$ cat config.mk
export PLATFORM = asap7
export DESIGN_NAME = arb_burst_mux
export DESIGN_NICKNAME = d
export VERILOG_FILES = /design/src/rtl/arb_burst_mux.sv
export SDC_FILE = /design/constraint.sdc
export NUM_CORES = 1
export LEC_CHECK = 0
export ABC_CLOCK_PERIOD_IN_PS = 360
export BUFFER_PORTS_ARGS = -buffer_cell BUFx2_ASAP7_75t_R
export CORE_MARGIN = 1
export CORE_UTILIZATION = 52
export CORNER = BC
export CTS_CLUSTER_SIZE = 14
export DETAILED_ROUTE_END_ITERATION = 8
export PLACE_DENSITY = 0.88
export SYNTH_ARGS = -nofsm -noshare
export SYNTH_HDL_FRONTEND = slang
export SYNTH_SLANG_ARGS = --single-unit
$ cat constraint.sdc
# times in ps, capacitances in fF
create_clock -name clk -period 360 [get_ports clk]
set_clock_uncertainty 15 [all_clocks]
set_input_delay 0 -clock clk [delete_from_list [all_inputs] [get_ports clk]]
set_output_delay 0 -clock clk [all_outputs]
set_load 3 [all_outputs]
$ cat src/rtl/arb_burst_mux.sv
`default_nettype none
// ============================================================================
// Module   : arb_burst_mux
// Purpose  : Burst-locking 4:1 data mux sitting behind a round-robin arbiter.
//            A one-hot grant with a valid source starts a burst of
//            src_len+1 beats. The owner stays locked until its last beat is
//            accepted, then ack pulses once towards the arbiter. Beats pass
//            through a single output register with full throughput.
// Ports    : clk, rst_an         - clock, asynchronous active-low reset
//            grant[3:0]          - arbiter grant (one-hot or zero expected)
//            ack[3:0]            - burst-complete pulse, one bit per source
//            src_valid/src_data/src_len/src_ready - per-source beat interface
//            out_valid/out_data/out_src/out_last/out_ready - output stream
//            busy                - high while a burst is owned
//            err                 - sticky flag for a multi-hot grant
// Revision : 1.0 - initial release
// ============================================================================
module arb_burst_mux #(
    parameter int DATA_W = 32,
    parameter int LEN_W  = 4
) (
    input  logic                  clk,
    input  logic                  rst_an,
    input  logic [3:0]            grant,
    output logic [3:0]            ack,
    input  logic [3:0]            src_valid,
    input  logic [4*DATA_W-1:0]   src_data,
    input  logic [4*LEN_W-1:0]    src_len,
    output logic [3:0]            src_ready,
    output logic                  out_valid,
    output logic [DATA_W-1:0]     out_data,
    output logic [1:0]            out_src,
    output logic                  out_last,
    input  logic                  out_ready,
    output logic                  busy,
    output logic                  err
);

    localparam int c_NUM_SRC = 4;

    typedef enum logic [0:0] {
        ST_IDLE  = 1'b0,
        ST_BURST = 1'b1
    } state_t;

    state_t              r_state;
    logic [1:0]          r_owner;
    logic [LEN_W-1:0]    r_cnt;
    logic                r_out_valid;
    logic [DATA_W-1:0]   r_out_data;
    logic [1:0]          r_out_src;
    logic                r_out_last;
    logic                r_err;

    logic [DATA_W-1:0]   w_src_data [c_NUM_SRC];
    logic [LEN_W-1:0]    w_src_len  [c_NUM_SRC];
    logic [1:0]          w_grant_idx;
    logic                w_grant_onehot;
    logic                w_grant_multi;
    logic                w_burst;
    logic                w_take;
    logic                w_xfer;
    logic                w_last;
    logic [3:0]          w_owner_onehot;

    // Split the flat per-source buses into indexable arrays.
    genvar gi;
    generate
        for (gi = 0; gi < c_NUM_SRC; gi++) begin : g_unpack
            assign w_src_data[gi] = src_data[gi*DATA_W +: DATA_W];
            assign w_src_len[gi]  = src_len[gi*LEN_W +: LEN_W];
        end
    endgenerate

    // Grant decode; the index is only used when the grant is one-hot.
    always_comb begin
        w_grant_idx = 2'd0;
        for (int i = 0; i < c_NUM_SRC; i++) begin
            if (grant[i]) begin
                w_grant_idx = 2'(i);
            end
        end
    end

    assign w_grant_multi  = (grant & (grant - 4'd1)) != 4'd0;
    assign w_grant_onehot = (grant != 4'd0) && !w_grant_multi;

    assign w_burst        = (r_state == ST_BURST);
    // A beat may be taken when the output register is empty or draining now.
    assign w_take         = w_burst && (!r_out_valid || out_ready);
    assign w_xfer         = w_take && src_valid[r_owner];
    assign w_last         = (r_cnt == '0);
    assign w_owner_onehot = 4'b0001 << r_owner;

    assign src_ready = w_take ? w_owner_onehot : 4'd0;
    assign ack       = (w_xfer && w_last) ? w_owner_onehot : 4'd0;

    assign busy      = w_burst;
    assign err       = r_err;
    assign out_valid = r_out_valid;
    assign out_data  = r_out_data;
    assign out_src   = r_out_src;
    assign out_last  = r_out_last;

    always_ff @(posedge clk or negedge rst_an) begin
        if (!rst_an) begin
            r_state     <= ST_IDLE;
            r_owner     <= 2'd0;
            r_cnt       <= '0;
            r_out_valid <= 1'b0;
            r_out_data  <= '0;
            r_out_src   <= 2'd0;
            r_out_last  <= 1'b0;
            r_err       <= 1'b0;
        end else begin
            case (r_state)
                ST_IDLE: begin
                    // Multi-hot grants never start a burst; they only flag.
                    if (w_grant_multi) begin
                        r_err <= 1'b1;
                    end else if (w_grant_onehot && src_valid[w_grant_idx]) begin
                        r_state <= ST_BURST;
                        r_owner <= w_grant_idx;
                        r_cnt   <= w_src_len[w_grant_idx];
                    end
                end
                ST_BURST: begin
                    // Owner is locked here; grant is not looked at.
                    if (w_xfer) begin
                        if (w_last) begin
                            r_state <= ST_IDLE;
                        end else begin
                            r_cnt <= r_cnt - LEN_W'(1);
                        end
                    end
                end
                default: begin
                    r_state <= ST_IDLE;
                end
            endcase

            // Output register: a load wins over a drain so that a
            // simultaneous drain and load keeps one beat per cycle.
            if (w_xfer) begin
                r_out_valid <= 1'b1;
                r_out_data  <= w_src_data[r_owner];
                r_out_src   <= r_owner;
                r_out_last  <= w_last;
            end else if (r_out_valid && out_ready) begin
                r_out_valid <= 1'b0;
            end
        end
    end

endmodule
`default_nettype wire

# After elaboration in Yosys (flattened, before gate mapping)
# Cells that the tools add are included.
[totals]
register_bits = 44
output_inout_bits = 46
wordCells = 67
[classes]
add_sub_neg = 2
order_cmp = 4
eq_ne = 4
n_shift = 1
n_mux = 27
n_bitwise = 5
n_reduce_logical = 16
[ops]
columns = ["cell", "count"]
rows = [
  ["$bmux 32 s2", 1],
  ["$mux 32", 2],
  ["$mux 4", 8],
  ["$mux 1", 9],
  ["$bmux 4 s2", 1],
  ["$pmux 4 s2", 1],
  ["$reduce_bool 4->1", 2],
  ["$sub 4x1->4 const B", 2],
  ["$ge 3x3->1 const B", 2],
  ["$logic_and 1x1->1", 6],
  ["$lt 2x3->1 const B", 2],
  ["$ne 2x2->1 const B", 3],
  ["$not 2->3", 2],
  ["$and 4x4->4", 1],
  ["$bmux 1 s2", 2],
  ["$logic_not 4->1", 1],
  ["$mux 2", 2],
  ["$reduce_and 4->1", 1],
  ["$shl 1x2->4 const A", 1],
  ["$reduce_and 3->1", 1],
  ["$logic_not 1->1", 2],
  ["$ne 2x1->1 const B", 1],
  ["$not 1->1", 2],
  ["$pmux 1 s2", 1],
  ["3 further kinds", 3],
]

# Logic depth before layout (Yosys ltp)
[depth]
depth_word = 10
ltp_mapped = 8
mapped_depth_nobuf = 6

# Worst setup path after synthesis
# OpenSTA, ideal clock, no wires.
[synth_timing]
path_type = "register to register"
startpoint = "reg r_owner[1]"
endpoint = "reg r_out_data[0] (netlist: out_data[0])"
setup_ps = 15.3
arrival_time_ps = 186.1
required_ps = 329.7
setup_slack_ps = 143.6
stages_incl_launch_ff = 9
cell_sequence = "DFFASRHQNx1 > NAND2x1 > OA211x2 > AO21x1 > OR2x2 > BUFx2 > BUFx2 > OR3x1 > OAI21x1"
[synth_via]
elab_chain_len = 4
[synth_lines]
columns = ["element", "line_no", "text"]
rows = [
  ["from (decl)", "47", "logic [1:0] r_owner;"],
  ["from (signal assigned)", "123", "r_owner <= w_grant_idx;"],
  ["$not 2->3 (not written as such)", "146", "r_out_data <= w_src_data[r_owner];"],
  ["$bmux 32 s2", "146", ""],
  ["$mux 32 (not written as such) (2 in series)", "146", ""],
  ["to (signal assigned)", "146", ""],
  ["to (decl)", "50", "logic [DATA_W-1:0] r_out_data;"],
]
# Parallel ways exist; a longest one is shown, timed or not. The select of a mux whose other input is x is not followed.
# A chain may end at the register's enable or synchronous reset.

# Worst setup path after layout
[layout_timing]
startpoint = "reg r_owner[0]"
endpoint = "out ack[0]"
[layout_via]
elab_chain_len = 5
[layout_lines]
columns = ["element", "line_no", "text"]
rows = [
  ["$bmux 1 s2", "91", "assign w_xfer = w_take && src_valid[r_owner];"],
  ["$mux 1 (not written as such)", "91", ""],
  ["$logic_and 1x1->1", "91", ""],
  ["$logic_and 1x1->1", "96", "assign ack = (w_xfer && w_last) ? w_owner_onehot : 4'd0;"],
  ["$mux 4 (*)", "96", ""],
  ["to (decl)", "25", "output logic [3:0] ack,"],
]
# Mark *: on every way between the ends. The rest lies on a longest branch, timed or not. The select of a mux whose other input is x is not followed.

==> results.rst <==
.. list-table::
   :header-rows: 1

   * - Metric
     - Value
   * - Outcome
     - finished with violations
   * - Failing checks
     - hold timing
   * - Buffer levels on the longest clock path
     - 2
   * - Area taken by flip-flops and latches
     - 16.7 sq um
   * - Leakage power figure
     - 46.1 nW
   * - Maximum operating frequency
     - between 2000 and 3000 MHz
   * - Final critical-path setup slack
     - between 15 and 20 ps
   * - Die Span X
     - ~12 microns
   * - Die area
     - 146 sq um
   * - Number of routed nets with antenna violations
     - 0
   * - Wire length per cell after detailed routing
     - 1.81 microns
   * - Resize count post-CTS
     - 0
   * - Pin count of the biggest net entering global routing
     - 71
   * - Final net count
     - 1037
   * - Worst Hold Depth
     - 7
   * - Setup repair after global routing missed its margin
     - no
   * - Count of fill cells added during filler insertion
     - 434
   * - Number of top-level pins
     - roughly 200
   * - Headroom to the max-slew limit
     - 0.484
   * - Sum of net half-perimeters after detailed placement
     - roughly 1.1 mm
   * - Peak supply drop
     - 9100 uV
   * - Instance area at placement
     - about 69 sq um
   * - CP max-delay cell
     - DFFASRHQNx1
   * - CP endpoint kind
     - output port
   * - Height of the die
     - 12.1 microns
   * - Final worst-path cycle share
     - 0.946
   * - Final Wtd Congestion
     - approximately 0.55
   * - Total of endpoints with negative setup slack in the final report
     - 0
   * - Mean Syn Cell Area
     - 0.113 sq um
   * - Post-synth top cells
     - 113 x INVx1, 71 x NAND2x1, 68 x OA211x2
   * - Total clock buffers created by CTS
     - 5
   * - Clock Power Share
     - 0.056
   * - TritonCTS clock tree
     - done
   * - Number of instances in the synthesized netlist
     - around 470
   * - Pre-CTS worst setup slack
     - roughly 72 ps
   * - Share of synthesized registers carrying an async set or reset
     - 1.00
   * - Core ar.
     - roughly 100 sq um
   * - Distinct cells, synth
     - 31
   * - Worst hold slack across all endpoints
     - -0.209 ps
   * - Post-synthesis cell type with the largest combined area
     - DFFASRHQNx1
   * - Number of cells in the finished layout apart from fillers
     - between 900 and 1k
   * - Yosys warnings
     - 1
   * - Count of endpoints failing hold in the final timing report
     - 1
   * - Crit path DAT
     - about 330 ps
   * - Clock tree sinks
     - 44
   * - Number of global-route vias before repair
     - between 5k and 6k
   * - Cell area after layout
     - between 80 and 90 sq um
   * - Vias/cell
     - around 6.3
   * - Biggest area contributors in the synthesized netlist
     - DFFASRHQNx1 32%, OA211x2 15%, NAND2x1 12%, INVx1 9.3%, OAI21x1 7.3%
   * - Portion of synthesized cell area occupied by the leading cell type
     - 0.315
   * - Wire length of the first global-routing pass
     - ~2.6 mm
   * - Cells along the critical path
     - INVx1 -> AOI211x1 -> BUFx3 -> AND2x2 -> AND3x1 -> BUFx2
   * - Later-pin clock latency in the skew report
     - 41 ps
   * - Switching power as a share of total power
     - 0.424
   * - Max stage delay on crit path
     - slightly below 90 ps
   * - # DRC
     - 0
   * - Power density over the cells
     - about 22000 mW/mm^2
   * - Vias
     - 5984
   * - Overflow after GRT
     - 0
   * - Path category of the worst min-delay check
     - in -> reg
   * - Tot GR Track Use
     - 0.136
   * - Most common flop cell mapped by yosys
     - DFFASRHQNx1
   * - Critical Path Source Type
     - register
   * - Data required time at the worst endpoint
     - approximately 350 ps
   * - NetSw
     - 0.781 mW
   * - Largest fanout of any net on the critical path
     - 28
   * - Netlist Area Pre-Place
     - between 50 and 60 sq um
   * - Fraction of layout cells with a size suffix above 1
     - 0.567
   * - Area used by multi-input combinational logic
     - approximately 28 sq um
   * - Layout overhead on the synthesized area
     - 58.9%
   * - First-pass DRT Iterations
     - 4
   * - TNS Setup
     - 0 ps
   * - Effective utilization at floorplan
     - 0.527
   * - Type of the worst setup path
     - reg -> out
   * - Root buffer selected by CTS
     - BUFx2
   * - Power share of the sequential group
     - 0.226
   * - Synth Register Bits
     - 44
   * - Number of cells on the worst reg-to-reg path
     - 7
   * - Cell with the most instances after synthesis
     - INVx1
   * - Violation count after the first detailed-route iteration
     - between 100 and 150
   * - Rows
     - 37
   * - Clock slew at the register clock pins of the worst setup and hold paths
     - around 32 ps
   * - Routed wire length
     - between 1.5 and 2 mm
   * - Combinational share of power
     - 0.717
   * - Final worst path period need
     - approximately 340 ps
   * - Count of input and output buffers
     - 200
   * - Count of max-cap constraint violations
     - 0
   * - Number of levels in the clock H-tree
     - 2
   * - Internal cell power
     - around 1.1 mW
   * - Worst slew pin tran
     - about 170 ps
   * - Portion of the post-synthesis area used by sequential elements
     - 0.315
   * - Total placed cells including tap cells
     - between 700 and 800
   * - Pins Over Slew Limit
     - 0
   * - Antenna cells
     - 0
layout by cell type (no fill, tap or decap), drive strengths merged, types with 5 or more instances in the layout:
cell	instances
AND3	11
TIEHI	44
INV	116
AO21	8
DFFASRHQN	44
OR2	5
NAND2	71
OR4	5
OA211	68
OAI21	33
OR3	38
AND2	10
BUF	404
logic make-up (layout without fill, tap and decap cells):
group	after synthesis	after routing	share of synthesized area
AO/OA/AOI/OAI	126	126	0.285
XOR/XNOR	1	1	0.00331
adder cells (fa/ha/maj)	1	1	0.00248
buffers and inverters	149	520	0.146
flip-flops	44	44	0.315
other	1	44	0.000827
AND/OR/NAND/NOR	147	147	0.247
flip-flops by register name, summed over array words and instances, names as in the netlist:
name and count:
r_cnt 4, out_data 32, r_owner 2, out_last 1
busy 1, err 1, out_valid 1, out_src 2
per-stage QoR:
step / power (mW) / utilization
finish: 1.84 / 0.838
global route: 1.90 / 0.838
detailed placement: 1.41 / 0.692
floorplan: 1.23 / -
global placement: 1.40 / 0.692
CTS: 1.77 / 0.813
timing repair:
item	in CTS	in global routing
hold endpoints to repair	85	16
setup endpoints to repair	0	0
hold buffers	156	35
setup buffers	0	0
final timing paths:
check,end,from,slack (ps)
max,ack[0],r_owner[0],19
min,out_data[1],src_data[65],-0.2
max reg2reg,out_data[26],r_owner[0],33
min reg2reg,err,err,35
max in group asynchronous,r_owner[1],rst_an,279
min in group asynchronous,out_data[2],rst_an,6
layout make-up:
cell class / instances / area share
Clock buffer: 7 / 0.00798
Clock inverter: 1 / 0.000867
Inverter: 115 / 0.0603
Multi-Input combinational cell: 275 / 0.339
Sequential cell: 44 / 0.198
Tap cell: 74 / 0.0257
Tie cell: 44 / 0.0229
Timing Repair Buffer: 397 / 0.345
routing by layer:
metal	GRT usage	wire (microns)	up-vias
M1	-	-	2315
M2	0.265	480	3054
M3	0.292	896	505
M4	0.0648	273	110
M5	0.0430	85	0
M6	0	0	0
M7	0	0	-
critical path: cells and delay by family (launching register included):
kind	cells	cell delay [ps]
buf+inv	3	114
simple gates	2	49
flops	1	88
compound gates	1	26
power groups by stage:
stage | sequential [mW] | combinational, mW | clock [mW]
floorplan | 0.389 | 0.837 | 0
global placement | 0.416 | 0.980 | 0
detailed placement | 0.419 | 0.995 | 0
CTS | 0.413 | 1.25 | 0.104
global route | 0.422 | 1.37 | 0.109
finish | 0.417 | 1.32 | 0.104
No activity file was read; power rests on OpenSTA's default activity.
